File: src/rtl/bit_serializer_pkg.sv
// Shared definitions for bit_serializer: FSM state encoding and parity-bit count.
// Defining BIT_SERIALIZER_PARITY_EN appends an even-parity bit to every frame.
package bit_serializer_pkg;

    typedef logic [0:0] state_t;

    localparam state_t ST_IDLE  = 1'b0;
    localparam state_t ST_SHIFT = 1'b1;

`ifdef BIT_SERIALIZER_PARITY_EN
    localparam int PARITY_BITS = 1;
`else
    localparam int PARITY_BITS = 0;
`endif

endpackage

File: src/rtl/bit_serializer.sv
// Parallel-to-serial converter with bit-rate enable and back-to-back framing.
// Optional even-parity trailer bit when BIT_SERIALIZER_PARITY_EN is defined.
module bit_serializer
    import bit_serializer_pkg::*;
#(
    parameter int WIDTH     = 8,
    parameter bit MSB_FIRST = 1'b1
) (
    input  logic             clk,
    input  logic             rst,
    input  logic             en,
    input  logic [WIDTH-1:0] s_data,
    input  logic             s_valid,
    output logic             s_ready,
    output logic             dout,
    output logic             dout_valid,
    output logic             dout_first,
    output logic             busy
);

    localparam int FL    = WIDTH + PARITY_BITS;
    localparam int CNT_W = $clog2(FL + 1);
    localparam logic [CNT_W-1:0] CNT_FL  = CNT_W'(FL);
    localparam logic [CNT_W-1:0] CNT_ONE = CNT_W'(1);

    state_t           r_state;
    logic [CNT_W-1:0] r_cnt;
    logic [FL-1:0]    r_sreg;
    logic             r_dout;
    logic             r_dout_valid;
    logic             r_dout_first;

    logic [WIDTH-1:0] w_ordered;
    logic [FL-1:0]    w_frame;
    logic             w_last;
    logic             w_accept;

    // Reorder the word so the first emitted bit always sits at the top.
    always_comb begin
        w_ordered = '0;
        for (int i = 0; i < WIDTH; i++) begin
            w_ordered[i] = MSB_FIRST ? s_data[i] : s_data[WIDTH-1-i];
        end
    end

`ifdef BIT_SERIALIZER_PARITY_EN
    assign w_frame = {w_ordered, ^s_data};
`else
    assign w_frame = w_ordered;
`endif

    assign w_last   = (r_cnt == CNT_FL);
    assign s_ready  = en & ((r_state == ST_IDLE) | ((r_state == ST_SHIFT) & w_last));
    assign w_accept = s_valid & s_ready;

    always_ff @(posedge clk or posedge rst) begin
        if (rst) begin
            r_state      <= ST_IDLE;
            r_cnt        <= '0;
            r_sreg       <= '0;
            r_dout       <= 1'b0;
            r_dout_valid <= 1'b0;
            r_dout_first <= 1'b0;
        end else begin
            r_dout_valid <= 1'b0;
            r_dout_first <= 1'b0;
            if (en) begin
                if (w_accept) begin
                    r_sreg       <= w_frame << 1;
                    r_dout       <= w_frame[FL-1];
                    r_dout_valid <= 1'b1;
                    r_dout_first <= 1'b1;
                    r_cnt        <= CNT_ONE;
                    r_state      <= ST_SHIFT;
                end else if (r_state == ST_SHIFT) begin
                    if (!w_last) begin
                        r_sreg       <= r_sreg << 1;
                        r_dout       <= r_sreg[FL-1];
                        r_dout_valid <= 1'b1;
                        r_cnt        <= r_cnt + CNT_ONE;
                    end else begin
                        // Frame complete with nothing queued: dout keeps its last bit.
                        r_state <= ST_IDLE;
                        r_cnt   <= '0;
                    end
                end else begin
                    r_dout <= 1'b0;
                end
            end
        end
    end

    assign dout       = r_dout;
    assign dout_valid = r_dout_valid;
    assign dout_first = r_dout_first;
    assign busy       = (r_state == ST_SHIFT);

endmodule

File: config.mk
export PLATFORM = ihp-sg13g2
export DESIGN_NAME = bit_serializer
export DESIGN_NICKNAME = d
export VERILOG_FILES = /design/src/rtl/bit_serializer_pkg.sv /design/src/rtl/bit_serializer.sv
export SDC_FILE = /design/constraint.sdc
export NUM_CORES = 1
export LEC_CHECK = 0
export BUFFER_PORTS_ARGS = -buffer_cell sg13g2_buf_2
export CAP_MARGIN = 5
export CORE_AREA = 30 30 93 96
export DETAILED_ROUTE_END_ITERATION = 12
export DIE_AREA = 0 0 123 126
export HOLD_SLACK_MARGIN = 0.03
export PLACE_DENSITY = 0.69
export SLEW_MARGIN = 5
export SYNTH_ARGS = -nofsm -noshare
export SYNTH_HDL_FRONTEND = slang
export SYNTH_SLANG_ARGS = --single-unit
export TNS_END_PERCENT = 50
File: constraint.sdc
create_clock -name clk -period 1.1 [get_ports clk]
set_input_delay 0.22 -clock clk [delete_from_list [all_inputs] [get_ports clk]]
set_output_delay 0.22 -clock clk [all_outputs]
set_load 0.005 [all_outputs]
Word level (Yosys, flattened, before mapping)

Index checks and enable logic that the tools add are counted.

Add/subtract/negate cells: 1
$mul: 0
Div/mod/pow operators: 0
Magnitude comparators: 0
Eq/ne operators: 3
Shift operators: 0
Multiplexer cells: 15
Bitwise operators: 5
Reductions and logical operators: 4

Operator list:

| operator              | number |
|---|---|
| $mux W8               | 3 |
| $mux W4               | 3 |
| $mux W1               | 9 |
| $add A4 B1 Y4 const B | 1 |
| $eq A4 B4 Y1 const B  | 1 |
| $reduce_and A2 Y1     | 2 |
| $and A1 B1 Y1         | 3 |
| $ne A3 B2 Y1 const B  | 1 |
| $reduce_and A3 Y1     | 1 |
| $ne A2 B1 Y1 const B  | 1 |
| $reduce_bool A2 Y1    | 1 |
| $not A1 Y1            | 1 |
| $or A1 B1 Y1          | 1 |

Register bits after elaboration: 16
Bits in latches: 0
Memory bits (writable): 0
ROM bits: 0
Input port bits: 12
Word-level logic and storage cells: 34
Memories: 0

Depth between registers and ports, before layout

Gate-level depths: netlist of the first run.

Depth in word-level cells: 7
Gate-level depth with buffers: 8
Depth with buffers taken out: 5

Worst setup path after synthesis of the first run

No wires, ideal clock.

Path kind: input -> register
From: input port en
To: register r_sreg[2]
Setup time: 0.138 ns
Arrival time: 0.860 ns
Data required time: 0.962 ns
Slack: 0.103 ns
Stages on the path: 7
Path buffers: 3
Cell sequence: buf_8 nand2_1 a21o_1 buf_8 and2_2 buf_8 a221oi_1

Longest elaborated chain between the ends: 4
Elaborated cells between the ends (all ways): 6
Those cells by class: eq/ne: 1; mux: 1; bitwise: 2; reduce/logical: 2

Ends and longest elaborated chain:

| what                                                         | RTL line             | RTL |
|---|---|---|
| start, declared                                              | bit_serializer.sv:11 | `input logic en,` |
| $and A1 B1 Y1                                                | bit_serializer.sv:53 | `assign s_ready = en & ((r_state == ST_IDLE) \| ((r_state == ST_SHIFT) & w_last));` |
| $and A1 B1 Y1                                                | bit_serializer.sv:54 | `assign w_accept = s_valid & s_ready;` |
| $ne A2 B1 Y1 (no line) or $reduce_bool A2 Y1 (tied branches) | --                   |  |
| $reduce_and A3 Y1 (no line)                                  | --                   |  |
| end signal, assigned                                         | bit_serializer.sv:69 | `r_sreg <= w_frame << 1;` |
| end signal, assigned                                         | bit_serializer.sv:77 | `r_sreg <= r_sreg << 1;` |
| end, declared                                                | bit_serializer.sv:28 | `logic [FL-1:0] r_sreg;` |

Parallel ways exist; a longest one is shown, timed or not.
A chain may end at the register's enable or synchronous reset.

Worst setup path in the final report of the first run

From: register r_cnt[2]
To: output port s_ready

Longest elaborated chain between the ends: 4

Ends and longest elaborated chain:

| what                   | RTL line             | RTL |
|---|---|---|
| start, declared        | bit_serializer.sv:27 | `logic [CNT_W-1:0] r_cnt;` |
| start signal, assigned | bit_serializer.sv:80 | `r_cnt <= r_cnt + CNT_ONE;` |
| $eq A4 B4 Y1           | bit_serializer.sv:52 | `assign w_last = (r_cnt == CNT_FL);` |
| $and A1 B1 Y1          | bit_serializer.sv:53 |  |
| $or A1 B1 Y1           | bit_serializer.sv:53 |  |
| $and A1 B1 Y1          | bit_serializer.sv:53 |  |
| end, declared          | bit_serializer.sv:14 | `output logic s_ready,` |

Every way passes these cells.

==> metrics.yaml, run 1 <==
timing.final.max_slew_violations: 0
leakagePower_nw: 155
route.antenna.remaining_nets: 0
fin_tns_setup_ns: 0
synth_top_cell_area_share_pct: 52.2
syn-instance-count: 85
synth.ff_latch_count: 15
hold-path-endpoint: "r_sreg[1]"
proportion_of_layout_cells_with_a_drive_suffix_above_1_pct: 27.4
detail_route.iter0.violations: 68
outcome: "complete, no violations"
placementRows: 17
arrival_ns: 0.82
holdBufCountCts: 0
fillerInstances: 265
unrepaired_setup_endpoints_after_global_routing: "no"
power_frac_seq_pct: 66.3
placement.io_buffers: 16
netSwitchingPower_mw: 0.365
n_antenna_cell: 0
nNetsFinal: 126
clock_sinks: 15
final_period_minus_worst_setup_slack_ns: 1.04
timing.critical_path.to_type: "primary output"
detail_route.vias_per_cell: 5.64
critical_path_peak_fanout: 4
synthesis.area_per_instance_um2: 16.6
gr-total-overflow: 0
p_int_mw: 1.20
cell_type_contributing_the_most_total_cell_area_after_synthesis: "dfrbpq_1"
tap_cells: 0
clock_skew_ns: 0.0108
post_synth_net_total: 97
floorplan.die_area_um2: 15500
cts_max_level: 2
clock_power_share_pct: 13.9
finalWeightedCongestion: 0.481
first_global_vias: 659
drc: 0
crit_type: "reg2out"
required_ns: 0.88
yosysUniqueCellTypes: 20
holdPathStages: 3
top_cells_by_area_in_the_synthesized_netlist: "dfrbpq_1 (52%), a221oi_1 (7.2%), inv_1 (5.8%)"
regToRegEndpoint: "r_cnt[0]"
pin_count: 17
grt_first_pass_wirelength_mm: 4.19
switching_share_pct: 23.3
powerDensity_nw_per_um2: 962
layout_worst_path_cycle_share_pct: 94.9
initial_core_util_pct: 35.1
grt_antenna_before_repair: 0
reg2reg_depth: 6
clk_latency_ns: 0.19
hold-worst-slack_ns: 0.210
comb_power_share_pct: 19.9
firstDrtPassIters: 4
hold_viol: 0
grt_use_total_pct: 2.54
area.growth.synth_to_final_pct: 15.3
pins_over_their_fanout_limit: 0
cts_made_buffers: 5
hold_start: "s_data[0]"
start_kind: "flop"
synth-warning-count: 1
max_slew_margin_pct: 89.7
r2r_setup_slack_ns: 0.09
cap_violations: 0
min_path_type: "in2reg"
fin_total_pwr_mw: 1.56
timing.final.setup_violations: 0
totalWireLength_mm: 2.71
tritoncts_clock_tree: "done"
worst_ir_drop_vdd_mv: 5.48
dr_total_vias: 637
wire_per_inst_um: 24.0
place.detailed.hpwl_mm: 2.07
synth_area_um2: 1410
finalWorstSetupSlack_ns: 0.0557
pin_count_of_the_biggest_net_entering_global_routing: 9
worst_slew_pin_slew_ns: 0.259
share_of_synthesized_area_occupied_by_flip_flops_and_latches_pct: 52.2
path_clk_slew_ns: 0.05
chip_width_um: 123
max_freq_ghz: 0.958
core_region_area_um2: 4010
pre_cts_slack_ns: 0.0825
synth_top_flop_cell: "dfrbpq_1"
worstReg2RegStart: "r_cnt[2]"
die_h_um: 126
cts_root_buf: "buf_2"
cts_max_path_buffers: 2
[per-layer routing]
| layer | track usage [%] | wire [um] |
|---|---|---|
| Metal5 | 0 | 0 |
| Metal4 | 0 | 18 |
| Metal3 | 3.92 | 1200 |
| Metal2 | 6.60 | 1490 |
[cell usage after synthesis (2+ instances only)]
library cell	number
inv_1	15
a21oi_1	2
nand2_1	5
buf_8	3
nor3_1	2
dfrbpq_1	15
nand3_1	5
a22oi_1	2
nor2_1	8
a21o_1	2
and2_1	3
a221oi_1	7
o21ai_1	7
nand2b_1	3
[worst max-delay path by stage]
stage | startpoint | to | slack, ns
3_3_place_gp | r_cnt[0] | r_sreg[1] | 0.12
6_report | r_cnt[2] | s_ready | 0.06
5_1_grt | r_cnt[2] | s_ready | 0.003
4_1_cts | r_cnt[1] | s_ready | 0.01
2_1_floorplan | en | r_sreg[2] | 0.10
3_5_place_dp | en | r_sreg[7] | 0.08
[power by group through the flow]
stage / Sequential [mW] / Clock [mW] / Combinational, mW
2_1_floorplan: 1.02 / 0 / 0.218
3_3_place_gp: 1.04 / 0 / 0.268
4_1_cts: 1.03 / 0.222 / 0.288
5_1_grt: 1.05 / 0.241 / 0.349
3_5_place_dp: 1.04 / 0 / 0.276
6_report: 1.04 / 0.216 / 0.310
[critical path, cell delays in order (launching register included)]
cell,delay [ns]
dfrbpq_2,0.21
nor3_2,0.12
a21o_1,0.14
and2_1,0.09
buf_2,0.08
[layout by cell type, fill, tap and decap left out]
cell	synthesis	final
a21o_1	2	2
a21oi_1	2	2
a221oi_1	7	7
a22oi_1	2	2
and2_1	3	3
and2_2	1	1
buf_1	0	7
buf_2	0	22
buf_8	3	1
dfrbpq_1	15	11
dfrbpq_2	0	4
inv_1	15	16
inv_4	1	1
mux2_1	1	1
nand2_1	5	5
nand2b_1	3	3
nand3_1	5	5
nor2_1	8	8
nor2b_2	1	1
nor3_1	2	2
nor3_2	1	1
o21ai_1	7	7
or2_1	1	1
[per-stage QoR]
step | util [%] | cell area (um^2) | cells
floorplan | - | 1410 | 85
global placement | 38.3 | 1530 | 103
detailed placement | 38.3 | 1530 | 103
CTS | 39.9 | 1600 | 111
global route | 40.5 | 1620 | 113
finish | 40.5 | 1620 | 113
[kinds of logic after synthesis]
kind of cell,share of synthesized area (%)
flip-flops,52.2
AO/OA/AOI/OAI,16.4
buffers and inverters,11.6
multiplexers,1.29
AND/OR/NAND/NOR,18.6
[registers in the layout (all words and copies together), names as in the netlist]
| name | flops |
|---|---|
| dout_first | 1 |
| r_sreg | 7 |
| r_cnt | 4 |
| dout | 1 |
| busy | 1 |
| dout_valid | 1 |
[final cells by class]
cell class	count	area, um^2	share of cell area [%]
Clock buffer	5	45.4	2.79
Inverter	16	92.5	5.70
Multi-Input combinational cell	51	510	31.4
Timing Repair Buffer	25	229	14.1
Clock inverter	1	5.44	0.335
Sequential cell	15	742	45.7
[what timing repair did]
action                     CTS  global route
setup endpoints to repair    1             8
setup buffers                2             2
resized for setup            0             5
gates cloned                 0             0
pin swaps                    1             0
Note: power is estimated with default switching activity, not from simulation.
==> run 2, diff against run 1 <==
--- a/config.mk
+++ b/config.mk
@@ -8,6 +8,7 @@
 export BUFFER_PORTS_ARGS = -buffer_cell sg13g2_buf_2
 export CAP_MARGIN = 5
 export CORE_AREA = 30 30 93 96
+export CTS_BUF_LIST = sg13g2_buf_4
 export DETAILED_ROUTE_END_ITERATION = 12
 export DIE_AREA = 0 0 123 126
 export HOLD_SLACK_MARGIN = 0.03
==> run 2 against run 1 <==
  * Register-to-register slack hardly changed
  * Global-route usage stayed put
  * Final area is 0.56% higher
  * Die area stayed put
  * Routed wire length is 1.3% lower
  * Sequential share of layout area is 0.48 points lower
  * Power is 4.0% higher
  * Worst hold slack better by 0.0020 ns
  * Combinational power is 7.7% lower
  * Non-clock buffer count is 2 lower
  * Largest cell class unchanged
  * Clock skew is 0.0064 ns lower
  * Via count is 0.16% lower
==> metrics.yaml, run 2 (synthesis gave the netlist of run 1 again) <==
detail_route.iter0.violations: 68  # unchanged
n_antenna_cell: 0  # unchanged
area.growth.synth_to_final_pct: 16.0
min_path_type: "in2reg"
max_freq_ghz: 0.953  # -0.48%
initial_core_util_pct: 35.1  # unchanged
cts_max_path_buffers: 2  # unchanged
cts_max_level: 2  # unchanged
clock_skew_ns: 0.00439  # -0.00639 ns
timing.final.setup_violations: 0  # unchanged
worst_ir_drop_vdd_mv: 5.60  # +2.2%
leakagePower_nw: 155  # about the same
tritoncts_clock_tree: "done"
tap_cells: 0  # unchanged
max_slew_margin_pct: 89.8  # +0.14 points
arrival_ns: 0.83  # about the same
floorplan.die_area_um2: 15500  # unchanged
route.metal4.wl_um: 50  # +180%
first_global_vias: 656  # -0.46%
crit_type: "reg2out"
final_period_minus_worst_setup_slack_ns: 1.05  # +0.00503 ns
pins_over_their_fanout_limit: 0  # unchanged
cts_made_buffers: 5  # unchanged
grt_first_pass_wirelength_mm: 4.19  # unchanged
cts_root_buf: "buf_4"
firstDrtPassIters: 4  # unchanged
reg2reg_depth: 6  # unchanged
start_kind: "flop"
unrepaired_setup_endpoints_after_global_routing: "no"
grt_antenna_before_repair: 0  # unchanged
final_area_um2: 1630  # +0.56%
largest_register_ff_count: 7  # unchanged
powerDensity_nw_per_um2: 995  # +3.4%
placement.io_buffers: 16  # unchanged
pin_count_of_the_biggest_net_entering_global_routing: 9  # unchanged
fin_tns_setup_ns: 0  # unchanged
fillerInstances: 263  # -0.75%
layout.cells.most_common_list: "buf_2 (17), inv_1 (16), dfrbpq_1 (13)"
die_h_um: 126  # unchanged
core_region_area_um2: 4010  # unchanged
drc: 0  # unchanged
route.antenna.remaining_nets: 0  # unchanged
placementRows: 17  # unchanged
place.detailed.hpwl_mm: 2.07  # unchanged
largest_register_by_flop_count: "r_sreg"
holdPathStages: 3  # unchanged
required_ns: 0.88  # about the same
timing.critical_path.to_type: "primary output"
grt_use_total_pct: 2.54  # unchanged
holdBufCountCts: 0  # unchanged
layout_worst_path_cycle_share_pct: 95.4  # +0.46 points
layout_commonest_cell: "buf_2"
clk_latency_ns: 0.18  # about the same
top_flop_regs: "r_sreg x7, r_cnt x4"
worst_slew_pin_slew_ns: 0.256  # -0.00357 ns
clock_sinks: 15  # unchanged
outcome: "complete, no violations"
nNetsFinal: 124  # -1.6%
totalWireLength_mm: 2.68  # -1.3%
hold_viol: 0  # unchanged
wire_per_inst_um: 24.1  # +0.53%
metal3_wirelength_mm: 1.19  # -1.0%
detail_route.vias_per_cell: 5.73  # +1.6%
multi_input_comb_area_um2: 510  # unchanged
proportion_of_layout_cells_with_a_drive_suffix_above_1_pct: 26.1  # -1.3 points
dr_total_vias: 636  # -0.16%
pin_count: 17  # unchanged
gr-total-overflow: 0  # unchanged
critical_path_peak_fanout: 4  # unchanged
layout.area.seq_um2: 738  # -0.49%
metal2Wirelength_mm: 1.44  # -3.6%
timing.final.max_slew_violations: 0  # unchanged
chip_width_um: 123  # unchanged
finalWeightedCongestion: 0.481  # unchanged
path_clk_slew_ns: 0.04  # about the same
hold-worst-slack_ns: 0.212  # +0.00200 ns
post_dp_cell_area_um2: 1530  # unchanged
cap_violations: 0  # unchanged
[run 2: repair_timing]
action,in CTS,in global routing
setup endpoints to repair,1,8
resized for setup,0,3
pin swaps,1,0
setup buffers,2,0
[run 2: power breakdown]
part / switching (mW) / internal, mW
clock: 0.127 / 0.169
combinational: 0.138 / 0.148
sequential: 0.0967 / 0.945
total: 0.362 / 1.26
[run 2: worst max-delay path, cell delays in order (launching register included)]
cell      delay (ns)
dfrbpq_1        0.21
nor3_2          0.13
a21o_1          0.14
and2_1          0.09
buf_2           0.08
[run 2: final cells by class]
type / count / share of cell area, %
clock buffer: 5 / 4.44
inverter: 16 / 5.67
sequential: 15 / 45.2
clock inverter: 1 / 0.333
multi-input combinational: 51 / 31.2
timing repair buffer: 23 / 13.1
[run 2: worst paths after layout]
check / startpoint / to / slack (ns)
worst max register to register: r_cnt[2] / r_cnt[0] / 0.08
worst max-delay path: r_cnt[2] / s_ready / 0.05
min in group asynchronous: rst / r_cnt[3] / 0.46
worst min register to register: r_sreg[1] / r_sreg[1] / 0.29
worst min-delay path: s_data[0] / r_sreg[1] / 0.21
max in group asynchronous: rst / r_sreg[4] / 0.52
[run 2: metrics by stage]
| stage | worst slack (ns) | utilization, % | cells | total power, mW |
|---|---|---|---|---|
| after floorplan | 0.103 | - | 85 | 1.23 |
| after global placement | 0.116 | 38.3 | 103 | 1.31 |
| after detailed placement | 0.0825 | 38.3 | 103 | 1.32 |
| after CTS | 0.0231 | 40.6 | 111 | 1.63 |
| after global routing | 0.00521 | 40.7 | 111 | 1.71 |
| final | 0.0506 | 40.7 | 111 | 1.62 |
[run 2: metal layers]
metal   vias to the layer above  part of all wire [%]  GRT usage (%)
Metal1                      353                     -              -
Metal5                        -                     0              0
Metal2                      271                    54           6.60
Metal3                       12                    44           3.92
Metal4                        0                   1.9              0
==> run 3, diff against run 2 <==
--- a/config.mk
+++ b/config.mk
@@ -5,14 +5,13 @@
 export SDC_FILE = /design/constraint.sdc
 export NUM_CORES = 1
 export LEC_CHECK = 0
-export BUFFER_PORTS_ARGS = -buffer_cell sg13g2_buf_2
-export CAP_MARGIN = 5
 export CORE_AREA = 30 30 93 96
 export CTS_BUF_LIST = sg13g2_buf_4
 export DETAILED_ROUTE_END_ITERATION = 12
 export DIE_AREA = 0 0 123 126
+export DONT_BUFFER_PORTS = 1
 export HOLD_SLACK_MARGIN = 0.03
-export PLACE_DENSITY = 0.69
+export PLACE_DENSITY = 0.64
 export SLEW_MARGIN = 5
 export SYNTH_ARGS = -nofsm -noshare
 export SYNTH_HDL_FRONTEND = slang
==> run 3 against run 2 <==
  * Cell count shrank 14%
  * Core utilization down 3.7 points
  * Critical path depth shrank 1
  * Combinational power decreased by 7.7%
  * Die area stayed put
  * First-iteration DRC count down 13%
  * Critical endpoint unchanged
  * Largest cell class unchanged
  * Largest power group unchanged
==> metrics.yaml, run 3 (synthesis gave the netlist of run 1 again) <==
pre_cts_slack_ns: 0.0951  # +0.0126 ns
max_freq_ghz: 0.992  # +4.1%
holdPathStages: 1  # -2
hold-path-endpoint: "busy"
crit_type: "reg2out"
pins_over_their_fanout_limit: 0  # unchanged
clk_latency_ns: 0.18  # about the same
grt_first_pass_wirelength_mm: 3.94  # -6.0%
max_slew_margin_pct: 91.8  # +2.0 points
slowest_stage: "dfrbpq_2"
largest_register_ff_count: 7  # unchanged
cts_made_buffers: 5  # unchanged
regToRegEndpoint: "r_cnt[0]"
clock_sinks: 15  # unchanged
required_ns: 0.88  # about the same
detail_route.iter0.violations: 59  # -13%
pin_count_of_the_biggest_net_entering_global_routing: 11  # +2
layout.cells.most_common_list: "inv_1 (16), dfrbpq_1 (14), nor2_1 (8)"
top_flop_regs: "r_sreg x7, r_cnt x4"
placementRows: 17  # unchanged
clock_skew_ns: 0.00431  # -0.0000803 ns
nNetsFinal: 109  # -12%
fin_cells: 96  # -14%
finalWeightedCongestion: 0.486  # +0.91%
hold-worst-slack_ns: 0.109  # -0.103 ns
floorplan.die_area_um2: 15500  # unchanged
finalWorstSetupSlack_ns: 0.0924  # +0.0418 ns
unrepaired_setup_endpoints_after_global_routing: "no"
placed_cells_incl_taps: 87  # -16%
tritoncts_clock_tree: "done"
arrival_ns: 0.79  # -0.04 ns
proportion_of_layout_cells_with_a_drive_suffix_above_1_pct: 12.5  # -14 points
final_util_pct: 37.0  # -3.7 points
firstDrtPassIters: 4  # unchanged
crit_start: "r_cnt[1]"
outcome: "complete, no violations"
holdBufCountCts: 0  # unchanged
largest_register_by_flop_count: "r_sreg"
start_kind: "flop"
worstReg2RegStart: "r_cnt[1]"
reg2reg_depth: 6  # unchanged
timing.final.setup_violations: 0  # unchanged
cap_violations: 0  # unchanged
powerDensity_nw_per_um2: 1070  # +7.4%
fillerInstances: 252  # -4.2%
core_region_area_um2: 4010  # unchanged
initial_core_util_pct: 35.1  # unchanged
first_global_vias: 627  # -4.4%
cts_max_path_buffers: 2  # unchanged
pin_count: 17  # unchanged
hold_start: "en"
path_cells: "nor3_2, a21o_1, and2_1"
die_h_um: 126  # unchanged
area.growth.synth_to_final_pct: 5.41
timing.final.max_slew_violations: 0  # unchanged
dr_total_vias: 598  # -6.0%
worst_slew_pin_slew_ns: 0.206  # -0.0492 ns
timing.critical_path.slowest_cell_delay_ns: 0.21  # about the same
final_period_minus_worst_setup_slack_ns: 1.01  # -0.0418 ns
totalWireLength_mm: 2.51  # -6.3%
layout_worst_path_cycle_share_pct: 91.6  # -3.8 points
grt_antenna_before_repair: 0  # unchanged
hold_viol: 0  # unchanged
detail_route.vias_per_cell: 6.23  # +8.7%
tap_cells: 0  # unchanged
cts_root_buf: "buf_4"
timing.critical_path.to_type: "primary output"
place.detailed.hpwl_mm: 1.99  # -3.8%
n_antenna_cell: 0  # unchanged
layout_commonest_cell: "inv_1"
wire_per_inst_um: 26.1  # +8.3%
drc: 0  # unchanged
critical_path_peak_fanout: 6  # +2
chip_width_um: 123  # unchanged
gr-total-overflow: 0  # unchanged
path_clk_slew_ns: 0.04  # about the same
r2r_setup_slack_ns: 0.12  # +0.04 ns
cts_max_level: 2  # unchanged
route.antenna.remaining_nets: 0  # unchanged
fin_tns_setup_ns: 0  # unchanged
placement.io_buffers: 0  # -16
min_path_type: "in2reg"
leakagePower_nw: 165  # +6.9%
worst_ir_drop_vdd_mv: 4.96  # -11%
grt_use_total_pct: 2.37  # -0.17 points
run 3: cell count changes in the layout (fill, tap and decap cells not counted):
cell      delta
buf_2       -16
buf_8        -1
buf_1        +1
dfrbpq_1     +1
dfrbpq_2     -1
buf_4        +1
run 3: critical path, delay by kind of cell (launching register included):
family           cells  cell delay (ns)
flip-flops           1             0.21
AND/OR/NAND/NOR      2             0.23
AO/OA/AOI/OAI        1             0.16
run 3: worst max path at each step:
stage                     end  slack, ns
finish                s_ready       0.09
global route          s_ready       0.02
CTS                   s_ready       0.06
detailed placement  r_sreg[4]        0.1
global placement    r_sreg[4]       0.15
floorplan           r_sreg[2]       0.10
run 3: stage by stage:
step	power (mW)	cell area, um^2
floorplan	1.23	1410
global placement	1.28	1380
detailed placement	1.29	1380
CTS	1.59	1480
global route	1.66	1480
finish	1.59	1480
run 3: per-layer routing:
layer	part of all wire, %	up-vias	track usage [%]	wire, um
Metal2	58	264	6.72	1470
Metal3	40	11	3.22	1010
Metal4	1.4	0	0	36
Metal5	0	-	0	0
Metal1	-	323	-	-
run 3: timing repair:
item / 4_1_cts / 5_1_grt
endpoints found under the setup margin: 1 / 5
setup buffers: 3 / 0
pin swaps: 1 / 0
resized for setup: 0 / 2
run 3: final cells by class:
cell class              instances  area (um^2)  area share, %
inverters                      16         92.5           6.23
repair buffers                  8         67.1           4.52
clock buffers                   5         72.6           4.89
multi-input cells              51          510           34.4
clock inverters                 1         5.44          0.367
flip-flops and latches         15          737           49.6
run 3: where the power goes:
group / switching [mW] / internal (mW) / total (mW)
clock: 0.127 / 0.169 / 0.296
sequential: 0.0836 / 0.943 / 1.03
combinational: 0.138 / 0.126 / 0.264
total: 0.349 / 1.24 / 1.59
